File: config.mk
export PLATFORM = asap7
export DESIGN_NAME = nec_ir_decoder
export DESIGN_NICKNAME = d
export VERILOG_FILES = /design/src/rtl/nec_ir_pkg.sv /design/src/rtl/ir_sync.sv /design/src/rtl/nec_ir_decoder.sv
export SDC_FILE = /design/constraint.sdc
export NUM_CORES = 1
export LEC_CHECK = 0
export BUFFER_PORTS_ARGS = -buffer_cell BUFx2_ASAP7_75t_R
export CAP_MARGIN = 25
export CORE_MARGIN = 1
export CORE_UTILIZATION = 25
export CORNER = BC
export CTS_CLUSTER_SIZE = 10
export DETAILED_ROUTE_END_ITERATION = 6
export PLACE_DENSITY = 0.44
export SYNTH_ARGS = -nofsm -noshare
export SYNTH_HDL_FRONTEND = slang
export SYNTH_HIERARCHICAL = 1
export SYNTH_MINIMUM_KEEP_SIZE = 0
export SYNTH_SLANG_ARGS = --single-unit
File: constraint.sdc
# times in ps, capacitances in fF
create_clock -name i_clk -period 230 [get_ports i_clk]
set_input_delay 11.5 -clock i_clk [delete_from_list [all_inputs] [get_ports i_clk]]
set_output_delay 11.5 -clock i_clk [all_outputs]
set_load 1 [all_outputs]
File: src/rtl/nec_ir_pkg.sv
// Shared types and half-unit timing windows for the NEC IR decoder.
// All window limits are inclusive and expressed in half-units (UNIT_CYCLES/2 clocks).
package nec_ir_pkg;

    typedef enum logic [2:0] {
        ST_IDLE,
        ST_LEAD_MARK,
        ST_LEAD_SPACE,
        ST_BIT_MARK,
        ST_BIT_SPACE,
        ST_STOP_MARK
    } nec_state_e;

    localparam int HU_W = 8;

    localparam int LEAD_MARK_MIN   = 28;
    localparam int LEAD_MARK_MAX   = 36;
    localparam int LEAD_DATA_MIN   = 14;
    localparam int LEAD_DATA_MAX   = 19;
    localparam int LEAD_RPT_MIN    = 7;
    localparam int LEAD_RPT_MAX    = 10;
    localparam int BIT_MARK_MIN    = 1;
    localparam int BIT_MARK_MAX    = 3;
    localparam int BIT_ZERO_MIN    = 1;
    localparam int BIT_ZERO_MAX    = 3;
    localparam int BIT_ONE_MIN     = 5;
    localparam int BIT_ONE_MAX     = 8;
    localparam int STOP_MARK_MIN   = 1;
    localparam int STOP_MARK_MAX   = 3;

    function automatic logic in_window(input logic [HU_W-1:0] len, input int lo, input int hi);
        return (int'(len) >= lo) && (int'(len) <= hi);
    endfunction

endpackage

File: src/rtl/ir_sync.sv
// Two-flop synchronizer for the raw IR input with rise/fall edge pulses.
// Flops reset to 1 so the idle-high line does not produce a spurious edge.
module ir_sync (
    input  logic i_clk,
    input  logic i_rst,
    input  logic i_async,
    output logic o_rise,
    output logic o_fall
);

    logic meta_q, meta_d;
    logic sync_q, sync_d;
    logic prev_q, prev_d;

    always_comb begin
        meta_d = i_async;
        sync_d = meta_q;
        prev_d = sync_q;
    end

    always_ff @(posedge i_clk or posedge i_rst) begin
        if (i_rst) begin
            meta_q <= 1'b1;
            sync_q <= 1'b1;
            prev_q <= 1'b1;
        end else begin
            meta_q <= meta_d;
            sync_q <= sync_d;
            prev_q <= prev_d;
        end
    end

    assign o_rise = ~prev_q & sync_q;
    assign o_fall = prev_q & ~sync_q;

endmodule

File: src/rtl/nec_ir_decoder.sv
// NEC IR frame decoder: measures mark/space phases in half-units and emits address/command.
// Define NEC_IR_STRICT_ADDR_EN to require addr_hi == ~addr_lo and report an 8-bit address.
module nec_ir_decoder #(
    parameter int UNIT_CYCLES = 56250,
    parameter int TIMEOUT_HU  = 40
) (
    input  logic        i_clk,
    input  logic        i_rst,
    input  logic        i_ir,
    input  logic        i_ready,
    output logic        o_valid,
    output logic [15:0] o_addr,
    output logic [7:0]  o_cmd,
    output logic        o_repeat,
    output logic        o_overrun
);
    import nec_ir_pkg::*;

    localparam int HALF_UNIT = UNIT_CYCLES / 2;
    localparam int SUB_W     = $clog2(HALF_UNIT + 1);

    logic ir_rise, ir_fall;

    nec_state_e        state_q, state_d;
    logic [SUB_W-1:0]  sub_q, sub_d;
    logic [HU_W-1:0]   hu_q, hu_d;
    logic [5:0]        bit_cnt_q, bit_cnt_d;
    logic [31:0]       shift_q, shift_d;
    logic              rpt_q, rpt_d;
    logic [15:0]       last_addr_q, last_addr_d;
    logic [7:0]        last_cmd_q, last_cmd_d;
    logic              have_good_q, have_good_d;
    logic              valid_q, valid_d;
    logic [15:0]       addr_q, addr_d;
    logic [7:0]        cmd_q, cmd_d;
    logic              repeat_q, repeat_d;
    logic              overrun_q, overrun_d;

    logic        frame_done;
    logic        data_ok;
    logic        frame_ok;
    logic [15:0] frame_addr;
    logic        timeout;

    ir_sync u_sync (
        .i_clk   (i_clk),
        .i_rst   (i_rst),
        .i_async (i_ir),
        .o_rise  (ir_rise),
        .o_fall  (ir_fall)
    );

`ifdef NEC_IR_STRICT_ADDR_EN
    assign data_ok    = (shift_q[31:24] == ~shift_q[23:16]) && (shift_q[15:8] == ~shift_q[7:0]);
    assign frame_addr = {8'h00, shift_q[7:0]};
`else
    assign data_ok    = (shift_q[31:24] == ~shift_q[23:16]);
    assign frame_addr = shift_q[15:0];
`endif

    assign frame_ok = rpt_q ? have_good_q : data_ok;
    assign timeout  = (state_q != ST_IDLE) && (int'(hu_q) >= TIMEOUT_HU);

    // Phase timer: sub_q starts at 1 on an edge so hu_q*HALF_UNIT+sub_q equals cycles since that edge.
    always_comb begin
        sub_d = sub_q;
        hu_d  = hu_q;
        if (ir_rise || ir_fall) begin
            sub_d = SUB_W'(1);
            hu_d  = '0;
        end else if (sub_q == SUB_W'(HALF_UNIT - 1)) begin
            sub_d = '0;
            if (hu_q != '1) begin
                hu_d = hu_q + 1'b1;
            end
        end else begin
            sub_d = sub_q + 1'b1;
        end
    end

    always_comb begin
        state_d    = state_q;
        bit_cnt_d  = bit_cnt_q;
        shift_d    = shift_q;
        rpt_d      = rpt_q;
        frame_done = 1'b0;
        if (timeout) begin
            state_d = ST_IDLE;
        end else begin
            case (state_q)
                ST_IDLE: begin
                    if (ir_fall) state_d = ST_LEAD_MARK;
                end
                ST_LEAD_MARK: begin
                    if (ir_rise) begin
                        state_d = in_window(hu_q, LEAD_MARK_MIN, LEAD_MARK_MAX) ? ST_LEAD_SPACE : ST_IDLE;
                    end
                end
                ST_LEAD_SPACE: begin
                    if (ir_fall) begin
                        if (in_window(hu_q, LEAD_DATA_MIN, LEAD_DATA_MAX)) begin
                            state_d   = ST_BIT_MARK;
                            bit_cnt_d = '0;
                            rpt_d     = 1'b0;
                        end else if (in_window(hu_q, LEAD_RPT_MIN, LEAD_RPT_MAX)) begin
                            state_d = ST_STOP_MARK;
                            rpt_d   = 1'b1;
                        end else begin
                            state_d = ST_IDLE;
                        end
                    end
                end
                ST_BIT_MARK: begin
                    if (ir_rise) begin
                        state_d = in_window(hu_q, BIT_MARK_MIN, BIT_MARK_MAX) ? ST_BIT_SPACE : ST_IDLE;
                    end
                end
                ST_BIT_SPACE: begin
                    if (ir_fall) begin
                        if (in_window(hu_q, BIT_ZERO_MIN, BIT_ZERO_MAX) ||
                            in_window(hu_q, BIT_ONE_MIN, BIT_ONE_MAX)) begin
                            shift_d   = {in_window(hu_q, BIT_ONE_MIN, BIT_ONE_MAX), shift_q[31:1]};
                            bit_cnt_d = bit_cnt_q + 1'b1;
                            state_d   = (bit_cnt_q == 6'd31) ? ST_STOP_MARK : ST_BIT_MARK;
                        end else begin
                            state_d = ST_IDLE;
                        end
                    end
                end
                ST_STOP_MARK: begin
                    if (ir_rise) begin
                        frame_done = in_window(hu_q, STOP_MARK_MIN, STOP_MARK_MAX);
                        state_d    = ST_IDLE;
                    end
                end
                default: state_d = ST_IDLE;
            endcase
        end
    end

    // Output slot: a completion may reload the slot in the same cycle the held frame is taken.
    always_comb begin
        valid_d     = valid_q;
        addr_d      = addr_q;
        cmd_d       = cmd_q;
        repeat_d    = repeat_q;
        overrun_d   = 1'b0;
        last_addr_d = last_addr_q;
        last_cmd_d  = last_cmd_q;
        have_good_d = have_good_q;
        if (valid_q && i_ready) begin
            valid_d = 1'b0;
        end
        if (frame_done && frame_ok) begin
            if (!valid_q || i_ready) begin
                valid_d  = 1'b1;
                addr_d   = rpt_q ? last_addr_q : frame_addr;
                cmd_d    = rpt_q ? last_cmd_q : shift_q[23:16];
                repeat_d = rpt_q;
            end else begin
                overrun_d = 1'b1;
            end
            if (!rpt_q) begin
                last_addr_d = frame_addr;
                last_cmd_d  = shift_q[23:16];
                have_good_d = 1'b1;
            end
        end
    end

    always_ff @(posedge i_clk or posedge i_rst) begin
        if (i_rst) begin
            state_q     <= ST_IDLE;
            sub_q       <= '0;
            hu_q        <= '0;
            bit_cnt_q   <= '0;
            shift_q     <= '0;
            rpt_q       <= 1'b0;
            last_addr_q <= '0;
            last_cmd_q  <= '0;
            have_good_q <= 1'b0;
            valid_q     <= 1'b0;
            addr_q      <= '0;
            cmd_q       <= '0;
            repeat_q    <= 1'b0;
            overrun_q   <= 1'b0;
        end else begin
            state_q     <= state_d;
            sub_q       <= sub_d;
            hu_q        <= hu_d;
            bit_cnt_q   <= bit_cnt_d;
            shift_q     <= shift_d;
            rpt_q       <= rpt_d;
            last_addr_q <= last_addr_d;
            last_cmd_q  <= last_cmd_d;
            have_good_q <= have_good_d;
            valid_q     <= valid_d;
            addr_q      <= addr_d;
            cmd_q       <= cmd_d;
            repeat_q    <= repeat_d;
            overrun_q   <= overrun_d;
        end
    end

    assign o_valid   = valid_q;
    assign o_addr    = addr_q;
    assign o_cmd     = cmd_q;
    assign o_repeat  = repeat_q;
    assign o_overrun = overrun_q;

endmodule
File: asap7_excerpts/config.mk
# Some lines of asap7/config.mk
# The design's config.mk overrides what is set with ?=.
export DONT_USE_CELLS          = *x1p*_ASAP7* *xp*_ASAP7*
export DONT_USE_CELLS          += SDF* ICG*
export PLACE_DENSITY ?= 0.60
export MIN_ROUTING_LAYER       ?= M2
export MIN_CLK_ROUTING_LAYER   ?= M4
export MAX_ROUTING_LAYER       ?= M7
File: asap7_excerpts/tech.lef
# Some lines of asap7/lef/asap7_tech_1x_201209.lef
LAYER M1
  TYPE ROUTING ;
  DIRECTION VERTICAL ;
  PITCH 0.036 ;
  WIDTH 0.018 ;
END M1
LAYER M2
  TYPE ROUTING ;
  DIRECTION HORIZONTAL ;
  WIDTH 0.018 ;
  PITCH 0.045 0.036 ;
END M2
LAYER M3
  TYPE ROUTING ;
  DIRECTION VERTICAL ;
  PITCH 0.036 ;
  WIDTH 0.018 ;
END M3
LAYER M4
  TYPE ROUTING ;
  DIRECTION HORIZONTAL ;
  PITCH 0.048 ;
  WIDTH 0.024 ;
END M4
LAYER M5
  TYPE ROUTING ;
  DIRECTION VERTICAL ;
  PITCH 0.048 ;
  WIDTH 0.024 ;
END M5
LAYER M6
  TYPE ROUTING ;
  DIRECTION HORIZONTAL ;
  PITCH 0.064 ;
  WIDTH 0.032 ;
END M6
LAYER M7
  TYPE ROUTING ;
  DIRECTION VERTICAL ;
  PITCH 0.064 ;
  WIDTH 0.032 ;
  TYPE ROUTING ;
  DIRECTION VERTICAL ;
END M7
# Some lines of asap7/lef/asap7sc7p5t_28_R_1x_220121a.lef
SITE asap7sc7p5t
  CLASS CORE ;
  SIZE 0.054 BY 0.270 ;
END asap7sc7p5t
File: asap7_excerpts/setRC.tcl
# Some lines of asap7/setRC.tcl
# kohm/um and fF/um, for estimates until the routed wires are extracted.
set_layer_rc -layer M2 -resistance 4.62311E-02 -capacitance 1.84542E-01
set_layer_rc -layer M3 -resistance 3.63251E-02 -capacitance 1.53955E-01
set_layer_rc -layer M4 -resistance 2.03083E-02 -capacitance 1.89434E-01
set_layer_rc -layer M5 -resistance 1.93005E-02 -capacitance 1.71593E-01
set_layer_rc -layer M6 -resistance 1.18619E-02 -capacitance 1.76146E-01
set_layer_rc -layer M7 -resistance 1.25311E-02 -capacitance 1.47030E-01
set_wire_rc -signal -resistance 3.23151E-02 -capacitance 1.73323E-01
set_wire_rc -clock -resistance 5.13971E-02 -capacitance 1.44549E-01
File: asap7_excerpts/cells.lib
/* An excerpt, not the whole library; the values are those that the flow read. Cells: for some kinds
   of gate, the type with the most instances after synthesis of the first run. Some cells of the
   worst setup path after synthesis of the first run are included. Some of that path's arcs have
   their delay table, in full. Units and nominal conditions, the same in each file, are given once.
   Other cells, attributes and tables are omitted. */
/* asap7/lib/NLDM/asap7sc7p5t_AO_RVT_FF_nldm_211120.lib.gz */
library (asap7sc7p5t_AO_RVT_FF_nldm_211120) {
  delay_model : table_lookup;
  capacitive_load_unit (1,ff);
  leakage_power_unit : "1pW";
  time_unit : "1ps";
  voltage_unit : "1V";
  input_threshold_pct_fall : 50;
  input_threshold_pct_rise : 50;
  nom_temperature : 0;
  nom_voltage : 0.77;
  output_threshold_pct_fall : 50;
  output_threshold_pct_rise : 50;
  slew_lower_threshold_pct_fall : 10;
  slew_lower_threshold_pct_rise : 10;
  slew_upper_threshold_pct_fall : 90;
  slew_upper_threshold_pct_rise : 90;
  operating_conditions (PVT_0P77V_0C) {
    process : 1;
    temperature : 0;
    voltage : 0.77;
  }
  cell (AOI21x1_ASAP7_75t_R) {
    area : 0.11664;
    leakage_power () {
      value : 80.7926;
    }
    pin (Y) {
      direction : output;
      function : "(!A1 * !B) + (!A2 * !B)";
      max_capacitance : 23.04;
    }
    pin (A1) {
      direction : input;
      capacitance : 1.23979;
    }
    pin (A2) {
      direction : input;
      capacitance : 1.08977;
    }
    pin (B) {
      direction : input;
      capacitance : 1.24162;
    }
  }
}
/* asap7/lib/NLDM/asap7sc7p5t_INVBUF_RVT_FF_nldm_220122.lib.gz */
library (asap7sc7p5t_INVBUF_RVT_FF_nldm_211120) {
  cell (INVx1_ASAP7_75t_R) {
    area : 0.04374;
    leakage_power () {
      value : 32.6162;
    }
    pin (Y) {
      direction : output;
      function : "!A";
      max_capacitance : 46.08;
    }
    pin (A) {
      direction : input;
      capacitance : 0.683716;
    }
  }
}
/* asap7/lib/NLDM/asap7sc7p5t_OA_RVT_FF_nldm_211120.lib.gz */
library (asap7sc7p5t_OA_RVT_FF_nldm_211120) {
  cell (OA21x2_ASAP7_75t_R) {
    area : 0.10206;
    leakage_power () {
      value : 118.393;
    }
    pin (Y) {
      direction : output;
      function : "(A1 * B) + (A2 * B)";
      max_capacitance : 92.16;
    }
    pin (A1) {
      direction : input;
      capacitance : 0.618357;
    }
    pin (A2) {
      direction : input;
      capacitance : 0.64849;
    }
    pin (B) {
      direction : input;
      capacitance : 0.636321;
    }
  }
}
/* asap7/lib/NLDM/asap7sc7p5t_SIMPLE_RVT_FF_nldm_211120.lib.gz */
library (asap7sc7p5t_SIMPLE_RVT_FF_nldm_250407) {
  lu_table_template (delay_template_7x7) {
    variable_1 : input_net_transition;
    variable_2 : total_output_net_capacitance;
  }
  cell (AND2x4_ASAP7_75t_R) {
    area : 0.1458;
    pin (Y) {
      direction : output;
      function : "(A * B)";
      max_capacitance : 184.32;
      timing () {
        related_pin : "B";
        timing_sense : positive_unate;
        timing_type : combinational;
        cell_rise (delay_template_7x7) {
          index_1 ("5, 10, 20, 40, 80, 160, 320");
          index_2 ("2.88, 5.76, 11.52, 23.04, 46.08, 92.16, 184.32");
          values ( \
            "14.0492, 16.5452, 20.8609, 28.7808, 44.1583, 74.7182, 135.736", \
            "15.5063, 17.9984, 22.314, 30.2444, 45.6274, 76.1916, 137.231", \
            "18.0845, 20.5913, 24.9055, 32.8447, 48.2361, 78.8027, 139.829", \
            "21.4356, 23.9774, 28.3677, 36.4382, 51.8432, 82.4045, 143.436", \
            "25.8018, 28.368, 32.7724, 40.7737, 56.2754, 86.9663, 148", \
            "31.0228, 33.8, 38.2879, 46.2863, 61.7711, 92.3017, 153.415", \
            "36.722, 39.8837, 44.7788, 52.8986, 68.2832, 98.8478, 159.849" \
          );
        }
      }
    }
    pin (A) {
      direction : input;
      capacitance : 1.12829;
    }
    pin (B) {
      direction : input;
      capacitance : 1.0873;
    }
  }
  cell (AND3x1_ASAP7_75t_R) {
    area : 0.08748;
    cell_leakage_power : 64.4823;
    leakage_power () {
      value : 64.4823;
    }
    pin (Y) {
      direction : output;
      function : "(A * B * C)";
      max_capacitance : 46.08;
    }
    pin (A) {
      direction : input;
      capacitance : 0.653322;
    }
    pin (B) {
      direction : input;
      capacitance : 0.612447;
    }
    pin (C) {
      direction : input;
      capacitance : 0.645417;
    }
  }
  cell (OR5x1_ASAP7_75t_R) {
    area : 0.11664;
    pin (Y) {
      direction : output;
      function : "(A) + (B) + (C) + (D) + (E)";
      max_capacitance : 46.08;
      timing () {
        related_pin : "E";
        timing_sense : positive_unate;
        timing_type : combinational;
        cell_fall (delay_template_7x7) {
          index_1 ("5, 10, 20, 40, 80, 160, 320");
          index_2 ("0.72, 1.44, 2.88, 5.76, 11.52, 23.04, 46.08");
          values ( \
            "31.5083, 34.6834, 39.835, 48.3359, 63.0679, 90.3514, 143.77", \
            "32.3439, 35.5111, 40.6736, 49.1681, 63.9006, 91.1815, 144.6", \
            "33.7983, 36.968, 42.1233, 50.6051, 65.3382, 92.6386, 146.06", \
            "36.176, 39.3605, 44.5211, 53.0345, 67.7755, 95.0875, 148.482", \
            "39.1863, 42.4702, 47.7857, 56.4203, 71.3412, 98.781, 152.188", \
            "43.464, 46.8916, 52.3713, 61.2829, 76.4368, 104.05, 157.606", \
            "50.9656, 54.6716, 60.5459, 69.905, 85.5438, 113.487, 167.243" \
          );
        }
      }
    }
    pin (A) {
      direction : input;
      capacitance : 0.56734;
    }
    pin (B) {
      direction : input;
      capacitance : 0.522478;
    }
    pin (C) {
      direction : input;
      capacitance : 0.520474;
    }
    pin (D) {
      direction : input;
      capacitance : 0.52088;
    }
    pin (E) {
      direction : input;
      capacitance : 0.561649;
    }
  }
}
/* asap7/lib/NLDM/asap7sc7p5t_SEQ_RVT_FF_nldm_220123.lib */
library (asap7sc7p5t_SEQ_RVT_FF_nldm_220123) {
  cell (DFFASRHQNx1_ASAP7_75t_R) {
    area : 0.37908;
    leakage_power () {
      value : 190.671;
    }
    pin (QN) {
      direction : output;
      function : "IQN";
      max_capacitance : 46.08;
    }
    pin (CLK) {
      direction : input;
      capacitance : 0.503152;
    }
    pin (D) {
      direction : input;
      capacitance : 0.623429;
    }
    pin (RESETN) {
      direction : input;
      capacitance : 0.802909;
    }
    pin (SETN) {
      direction : input;
      capacitance : 1.16446;
    }
    ff (IQN,IQNN) {
      clear : "!SETN";
      clocked_on : "CLK";
      next_state : "!D";
      preset : "!RESETN";
    }
  }
}
# --- The excerpt's cells in the synthesized netlist of the first run ---
synth_cells_by_type:
  columns: ["lib_cell", "count", "total_area_um2"]
  rows:
  - ["DFFASRHQNx1", 120, 45.490]
  - ["AOI21x1", 84, 9.798]
  - ["AND3x1", 67, 5.861]
  - ["INVx1", 56, 2.449]
  - ["OA21x2", 44, 4.491]
  - ["OR5x1", 7, 0.816]
  - ["AND2x4", 2, 0.292]
  - ["types not in the excerpt (28)", 232, 22.847]
  - ["all cells", 612, 92.044]

# --- Worst setup path after synthesis of the first run, arc by arc ---
# Ideal clock, no wire load.
synth_path_start:
  path_kind: "register to register"
  launch_clock_arrival_ps: 0.0
synth_arcs:
  columns: ["lib_cell", "pins", "edges", "input_slew_ps", "fanout", "output_load_fF", "arc_delay_ps"]
  rows:
  - ["DFFASRHQNx1", "CLK->QN", "rise->fall", 0.0, 6, 5.14, 52.8]
  - ["OR5x1", "A->Y", "fall->fall", 37.5, 6, 4.44, 45.7]
  - ["OR5x1", "E->Y", "fall->fall", 30.3, 6, 4.09, 46.9]
  - ["OR5x1", "E->Y", "fall->fall", 28.6, 2, 1.71, 39.0]
  - ["XOR2x2", "B->Y", "fall->rise", 17.0, 1, 1.09, 26.8]
  - ["AND2x4", "B->Y", "rise->rise", 8.1, 1, 0.62, 13.0]
synth_capture:
  arrival_ps: 224.1
  required_time_ps: 215.4
  slack_ps: -8.7

==> results.cfg, run 1 <==
[logic_synthesis]
synth_comb_area_leader = compound AO/OA/AOI/OAI gates
synth-seq-area-share_pct = 49.42
synthSimpleGateAreaFrac_pct = 18.69
synth_cells = 612
yosys_warnings = 33
synth_area_leaders = DFFASRHQNx1, AOI21x1, AND3x1, OA21x2, AO21x1
syn_area_sq_um = 92.04
synth_top_area_cell = DFFASRHQNx1
synth_compound_area_share_pct = 23.74
synth_async_sr_flop_share_pct = 100.0
synthAdderAreaFrac_pct = 0
ys_ff_latch = 120
synth.distinct_cells = 35
synthDominantCellAreaShare_pct = 49.42
ys.flop_type = DFFASRHQNx1
avgSynthCellArea_sq_um = 0.1504
synthXorXnorAreaFrac_pct = 1.917

[worst_setup_path]
startpoint = shift_q[30]
critPathMaxFanout = 25
cp-start-kind = flip-flop
rr_startpoint = shift_q[30]
cp-end-kind = flip-flop
worst_ep_required_time_ps = 278
reg2reg_slack_ps = 13
path_class = reg2reg
r2r_cells = 6
cp.arrival_ps = 265

[final_layout]
final_cell_mix = DFFASRHQNx1, TIEHIx1, AOI21x1
fin_util_pct = 31.10
insertedDiodeCount = 0
drive_gt1_share_pct = 29.91
final_cells = 959
area_growth_pct = 22.08
final_nets = 810
fillCellCount = 1730

[detailed_routing]
route.m3.wl_um = 923
antenna_left = 0
drt_first_pass_iters = 2
wl_per_cell_um = 1.965
routed_wl_mm = 1.884
drt_iter0_markers = 125
wl_m4_um = 83
vias = 6205
wl_m2_um = 856
drc = 0
vias_per_cell = 6.470

[clock_network]
cts_buffer_depth = 2
clk_latency_ps = 63
htree_num_levels = 4
cts_buffers = 17
tritoncts = built
path_clk_slew_ps = 12
cts_resized = 0
clkSinkCount = 120
root_buffer = BUFx4

[timing]
skew_ps = 4.490
period_share_pct = 94.41
fin_tns_setup_ps = 0
final-setup-viol-count = 0
fmax_ghz = 4.605
fin_crit_ps = 217.1
relSlewSlack_pct = 67.05
rsz0062_at_grt = false
finalHoldViolCount = 0
worstMarginPinSlew_ps = 105.4
drv_slew = 0
fin_ws_ps = 12.86

[placement]
dp.final_hpwl_mm = 1.299
dp.cells = 913
numPortBuffers = 30
place_congestion = 0.5189
pre_cts_ws_ps = 9.309

[floorplanning]
io_pins = 31
fp.dieW_um = 21.19
start_util_pct = 25.48
std_cell_rows = 70
core_area_sq_um = 361.3
die_y_um = 21.19
die-area_sq_um = 448.9

[grt]
grt_max_degree = 35
grt_first_pass_wirelength_mm = 3.056
grt.total_usage_pct = 5.293
grt_pass1_vias = 5673
grt-ovfl-total = 0

[run_status]
status = completed

[min_path]
hold_path.startpoint = i_ready
hold_class = in2reg
hold-path-cell-count = 6

[pwr]
ir_drop_mv = 6.569
power_mw = 1.688
power_density_nw_per_um2 = 15030
leakage_nw = 60.96

[run]
maxCapViolCount = 0
==> worst paths after layout <==
kind,endpoint
worst max-delay path,o_addr[5]
worst min-delay path,o_overrun
worst max register to register,o_addr[5]
worst min register to register,u_sync/prev_d
max in group asynchronous,last_cmd_q[7]
min in group asynchronous,u_sync/meta_q
==> worst max-delay path, stage by stage, from the launching register on <==
cell and delay [ps]:
DFFASRHQNx1 52, XOR2x2 30, AND4x1 27, AO32x1 30, BUFx6f 24, AO21x1 18, OA21x2 16
==> stage by stage <==
step | hold WS [ps] | cell area [sq um]
after floorplan | 1.528 | 97.20
after global placement | 12.66 | 105.8
after detailed placement | 12.61 | 105.8
after CTS | 2.473 | 112.2
after global routing | 1.454 | 112.4
final | 5.553 | 112.4
==> synthesized netlist by cell type (3+ instances only) <==
master / instances
AND2x2: 32
AND3x1: 67
AND4x1: 5
AND5x1: 3
AO21x1: 35
AOI21x1: 84
BUFx2: 35
BUFx3: 5
DFFASRHQNx1: 120
INVx1: 56
NAND2x1: 24
NOR2x1: 13
OA211x2: 10
OA21x2: 44
OA31x2: 3
OAI21x1: 7
OAI22x1: 3
OR2x2: 7
OR3x1: 17
OR4x1: 6
OR5x1: 7
XOR2x2: 10
==> final cells by class <==
cell class	instances	area [sq um]	share of cell area [%]
clock buffer	25	4.841	4.308
clock inverter	7	0.6269	0.5579
inverter	57	2.552	2.271
multi-input combinational	392	40.82	36.33
sequential	120	45.49	40.48
tap	140	4.082	3.633
tie	120	5.249	4.671
timing repair buffer	98	8.704	7.746
==> power breakdown <==
group	leakage [nW]	switching, mW	internal, mW
Clock	5.02	0.359	0.599
Combinational	43.6	0.137	0.0956
Sequential	12.4	0.0101	0.488
Total	61.0	0.506	1.18
==> cell families (layout without fill, tap and decap cells) <==
| family | after synthesis | count (layout) |
|---|---|---|
| AO/OA/AOI/OAI | 194 | 194 |
| AND/OR/NAND/NOR | 187 | 187 |
| flip-flops | 120 | 120 |
| buffers and inverters | 98 | 187 |
| XOR/XNOR | 11 | 11 |
| other | 2 | 120 |
==> state kept, by name (all words and copies together), names as in the netlist, 3 cells and up <==
name	flops
last_cmd_q	8
last_addr_q	16
shift_q	32
sub_q	15
state_q	3
o_addr	16
hu_q	8
bit_cnt_q	6
o_cmd	8
==> layer usage <==
metal  global-route usage (%)  share of wire [%]
M2                      12.96                 45
M3                      10.15                 49
M4                      1.695                4.4
M5                      1.066                1.1
M6                          0                  0
M7                          0                  0
==> what timing repair did <==
| item | in CTS | in global routing |
|---|---|---|
| endpoints found under the setup margin | 0 | 1 |
| setup buffers | 0 | 1 |
| hold buffers | 13 | 0 |
| hold endpoints to repair | 28 | 0 |
(Power assumes the default switching activity.)
==> run 2, diff against run 1 <==
Settings changed: CORE_ASPECT_RATIO set to 1.5, CORE_UTILIZATION 25 to 45, PLACE_DENSITY 0.44 to 0.67.
==> run 2 against run 1 <==
  * Critical path depth fell by 1
  * Routed wire length decreased by 13%
  * Critical path type unchanged
  * Power shrank 3.1%
  * Design area shrank 1.1%
  * Cell count is 1.8% lower
  * Critical endpoint is now hu_q[2]
  * Worst setup slack got worse by 0.20 ps
==> results.cfg, run 2 (same netlist as run 1, synthesis figures left out) <==
[run_status]
status = completed

[final_layout]
area_growth_pct = 20.78
largest_reg_flops = 32
final_cell_mix = DFFASRHQNx1, TIEHIx1, AOI21x1
insertedDiodeCount = 0
drive_gt1_share_pct = 29.48
regMostFlops = shift_q
fillCellCount = 1043
final_cell_area_sq_um = 111.2
fin_util_pct = 55.41
final_nets = 807

[floorplanning]
std_cell_rows = 64
fp.dieW_um = 13.68
core_area_sq_um = 200.6
io_pins = 31
start_util_pct = 45.88
die-area_sq_um = 266.9
die_y_um = 19.52

[run]
maxCapViolCount = 0

[timing]
hold_slack_ps = 8.007
finalHoldViolCount = 0
rsz0062_at_grt = false
relSlewSlack_pct = 71.75
fin_ws_ps = 12.66
drv_slew = 0
final-setup-viol-count = 0
fin_crit_ps = 217.3
skew_ps = 3.840
period_share_pct = 94.50
worstMarginPinSlew_ps = 90.41
fmax_ghz = 4.601

[grt]
grt-ovfl-total = 0
grt_pass1_vias = 6021
grt.total_usage_pct = 8.024
grt_first_pass_wirelength_mm = 2.787
grt_max_degree = 44

[clock_network]
clkSinkCount = 120
cts_buffers = 17
cts_setup_buffers = 0
root_buffer = BUFx4
path_clk_slew_ps = 10
htree_num_levels = 4
cts_resized = 0
cts_buffer_depth = 2
tritoncts = built
cts_hold_buf = 12
clk_latency_ps = 62

[worst_setup_path]
reg2reg_slack_ps = 13
critPathMaxFanout = 10
r2r_cells = 5
endpoint = hu_q[2]
rr_startpoint = hu_q[3]
cp-start-kind = flip-flop
r2r-end = hu_q[2]
cp-end-kind = flip-flop
path_class = reg2reg
cp.arrival_ps = 265
worst_ep_required_time_ps = 278
startpoint = hu_q[3]

[placement]
pre_cts_ws_ps = 15.76
dp.final_hpwl_mm = 1.206
numPortBuffers = 30
dpl_cell_area_sq_um = 105.0
place_congestion = 0.5336

[pwr]
leakage_nw = 60.18
power_density_nw_per_um2 = 14720
power_mw = 1.637
ir_drop_mv = 4.913

[detailed_routing]
vias_per_cell = 6.569
drc = 0
drt_iter0_markers = 177
drt_first_pass_iters = 3
wl_per_cell_um = 1.747
routed_wl_mm = 1.646
antenna_left = 0
vias = 6188

[min_path]
hold_class = in2reg
hold_path.startpoint = i_ready
run 2: changes by cell type in the layout (fill, tap and decap cells not counted):
| cell | previous run | this run |
|---|---|---|
| INVx3 | 1 | 3 |
| BUFx6f | 13 | 7 |
| INVx4 | 5 | 3 |
| BUFx3 | 42 | 45 |
| INVx5 | 2 | 0 |
run 2: where the power goes:
part	internal (mW)	leakage, nW	switching [mW]
combinational	0.0897	43.0	0.130
clock	0.591	4.82	0.325
sequential	0.488	12.4	0.0121
total	1.17	60.2	0.468
run 2: critical path, stage by stage (launching register included):
cell and delay, ps:
DFFASRHQNx1 64, OR3x1 30, OR5x1 41, OR2x2 26, NAND2x1 17, OA211x2 25
run 2: worst min-delay path by stage:
stage | to | slack [ps] | depth (start not counted)
floorplan | u_sync/meta_q | 2 | 0
global placement | u_sync/meta_q | 13 | 1
detailed placement | u_sync/meta_q | 13 | 1
CTS | u_sync/prev_q | 1 | 6
global route | o_overrun | 7 | 6
finish | o_overrun | 8 | 6
run 2: through the flow:
stage	std cells	TNS, ps
after floorplan	730	-6.349
after global placement	899	0
after detailed placement	899	0
after CTS	941	0
after global routing	942	0
final	942	0
run 2: layout make-up:
class	count	area (sq um)	share of cell area (%)
Sequential cell	120	45.49	40.92
Multi-Input combinational cell	392	40.82	36.72
Timing Repair Buffer	95	8.092	7.279
Tie cell	120	5.249	4.721
Clock buffer	25	4.841	4.354
Tap cell	128	3.732	3.357
Inverter	57	2.552	2.295
Clock inverter	5	0.3937	0.3541
run 2: per-layer routing:
layer	vias to the layer above	routed length, um	track usage, %
M2	3539	577	16.72
M4	27	104	2.183
M1	2368	-	-
M7	-	0	0
M5	0	33	2.290
M3	254	930	17.74
M6	0	0	0
==> run 3, diff against run 2 <==
Settings changed: ABC_AREA set to 1, CTS_CLUSTER_SIZE 10 to 24, MAX_ROUTING_LAYER set to M5.
==> run 3 against run 2 <==
  * Global-route usage rose by 0.85 points
  * Routed wire length fell by 5.2%
  * Clock-buffer cell count fell by 4
  * Clock power fell by 1%
  * Die area rose by 10%
  * Critical path type unchanged
==> results.cfg, run 3 <==
[worst_setup_path]
r2r_cells = 8
r2r-end = o_addr[2]
worst_ep_required_time_ps = 277
cpMaxStageDelayCell = DFFASRHQNx1
crit_top_cell = NAND2x2
cp-end-kind = flip-flop
reg2reg_slack_ps = 10
cp_cell_sequence = NAND2x2 -> INVx1 -> NOR2x2 -> NAND3x2 -> AOI21x1 -> BUFx3 -> NAND3x1 -> NAND2x2
critPathMaxFanout = 14
crit_family = simple AND/OR/NAND/NOR gates
path_class = reg2reg
rr_startpoint = hu_q[0]
slowest_delay_ps = 55
cp.arrival_ps = 267
path_buf_inv = 2
cp-start-kind = flip-flop

[logic_synthesis]
synth_top_area_cell = DFFASRHQNx1
yosysMostFrequentCell = DFFASRHQNx1
synth_cells = 711
avgSynthCellArea_sq_um = 0.1448
synth.distinct_cells = 29
yosys_warnings = 33
synth-seq-area-share_pct = 44.17
synthDominantCellAreaShare_pct = 44.17
synth_area_leaders = DFFASRHQNx1, OAI21x1, NAND2x1, AO21x1, NAND3x1
synthTopCellsByCount = DFFASRHQNx1, INVx1, OAI21x1, NAND2x1, AO21x1
syn_area_sq_um = 103.0
ys.flop_type = DFFASRHQNx1
synth_async_sr_flop_share_pct = 100.0
ys_ff_latch = 120

[pwr]
p_comb_share_pct = 33.1
p_int_mw = 1.318
clkPwrFrac_pct = 42.1
leakage_nw = 62.30
p_seq_share_pct = 24.7
netSwitchingPower_uw = 837.8
power_mw = 2.156
swShare_pct = 38.86
ir_drop_mv = 5.919
power_density_nw_per_um2 = 17760

[clock_network]
path_clk_slew_ps = 12
root_buffer = BUFx4
clkSinkCount = 120
clk_latency_ps = 63
htree_num_levels = 4
cts_resized = 0
cts_buffers = 17
cts_buffer_depth = 2
tritoncts = built

[detailed_routing]
drt_first_pass_iters = 3
routed_wl_mm = 1.560
antenna_left = 0
wl_per_cell_um = 1.487
drt_iter0_markers = 113
vias = 6172
vias_per_cell = 5.884
drc = 0

[grt]
grt_pass1_vias = 5956
grt-ovfl-total = 0
grt_max_degree = 36
grt.total_usage_pct = 8.878
grt_first_pass_wirelength_mm = 2.684

[timing]
drv_slew = 0
rsz0062_at_grt = false
skew_ps = 4.522
period_share_pct = 95.72
fin_tns_setup_ps = 0
worstMarginPinSlew_ps = 120.0
final-setup-viol-count = 0
fin_crit_ps = 220.2
fmax_ghz = 4.542
relSlewSlack_pct = 62.51
finalHoldViolCount = 0

[final_layout]
final_nets = 904
fillCellCount = 1211
insertedDiodeCount = 0
regMostFlops = shift_q
final_cell_mix = DFFASRHQNx1, TIEHIx1, INVx1
drive_gt1_share_pct = 23.66
area_growth_pct = 17.87
largest_reg_flops = 32

[floorplanning]
die_y_um = 20.53
io_pins = 31
core_area_sq_um = 226.0
die-area_sq_um = 294.6
std_cell_rows = 68
start_util_pct = 45.56
fp.dieW_um = 14.35

[run_status]
status = completed

[min_path]
hold_class = in2reg
hold-path-cell-count = 6
hold_path.startpoint = i_ir
whs_endpoint = u_sync/meta_q

[run]
maxCapViolCount = 0

[placement]
dp.final_hpwl_mm = 1.171
place_congestion = 0.5676
numPortBuffers = 30
-- run 3: cell types whose count changed after synthesis, sizes merged, moves of 34 or more --
cell / previous run / this run
OAI21: 7 / 100
NAND3: 2 / 37
OA21: 44 / 10
AND3: 67 / 22
AOI21: 84 / 15
NAND2: 25 / 104
INV: 57 / 111
-- run 3: what timing repair did --
item | CTS | global route
hold buffers | 11 | 0
endpoints found under the hold margin | 35 | 0
setup buffers | 0 | 2
endpoints found under the setup margin | 0 | 3
-- run 3: worst max path at each step --
stage,start,to,cells after the start
after floorplan,i_rst,bit_cnt_q[0],1
after global placement,hu_q[1],o_addr[2],8
after detailed placement,hu_q[1],o_addr[2],8
after CTS,hu_q[1],o_addr[1],8
after global routing,hu_q[0],o_addr[2],8
final,hu_q[0],o_addr[2],8
-- run 3: final cells by class --
cell class                      count  area (sq um)  share of cell area, %
Inverter                          111         5.045                  4.156
Tie cell                          120         5.249                  4.324
Tap cell                          136         3.966                  3.267
Multi-Input combinational cell    448         49.19                  40.53
Clock buffer                       21         4.184                  3.447
Sequential cell                   120         45.49                  37.48
Timing Repair Buffer               82         7.217                  5.946
Clock inverter                     11         1.035                 0.8528
-- run 3: layer usage --
layer	track usage [%]	routed length, um	vias up
M4	2.018	83	27
M6	-	0	0
M5	1.825	28	0
M3	15.14	864	175
M7	-	0	-
M1	-	-	2511
M2	14.00	584	3459
-- run 3: tightest hold or removal path: stages --
cell and delay [ps]:
BUFx2 10, BUFx2 12, BUFx2 12, BUFx2 12, BUFx2 12, BUFx2 12
-- run 3: cells by family after synthesis --
kind of cell / Yosys count / synth area share [%]
buffers and inverters: 141 / 7.971
other: 2 / 0.08495
xor gates and xnor gates: 14 / 2.180
AOI/OAI and AO/OA: 188 / 19.37
DFF: 120 / 44.17
and+or+nand+nor: 246 / 26.22
-- run 3: power groups by stage --
stage | combinational (mW) | clock (mW) | sequential, mW
floorplan | 0.648 | 0 | 0.544
global placement | 0.704 | 0 | 0.547
detailed placement | 0.705 | 0 | 0.547
CTS | 0.710 | 0.921 | 0.536
global route | 0.755 | 0.946 | 0.536
finish | 0.714 | 0.908 | 0.534
-- run 3: through the flow --
step | hold WS [ps] | util [%] | worst slack (ps) | cell area (sq um) | instances
2_1_floorplan | 1.528 | - | 1.847 | 108.1 | 829
3_3_place_gp | 13.11 | 50.95 | 13.12 | 115.2 | 1004
3_5_place_dp | 13.18 | 50.95 | 12.05 | 115.2 | 1004
4_1_cts | 6.089 | 53.62 | 10.31 | 121.2 | 1047
5_1_grt | 4.252 | 53.70 | 0.1232 | 121.4 | 1049
6_report | 7.185 | 53.70 | 9.846 | 121.4 | 1049
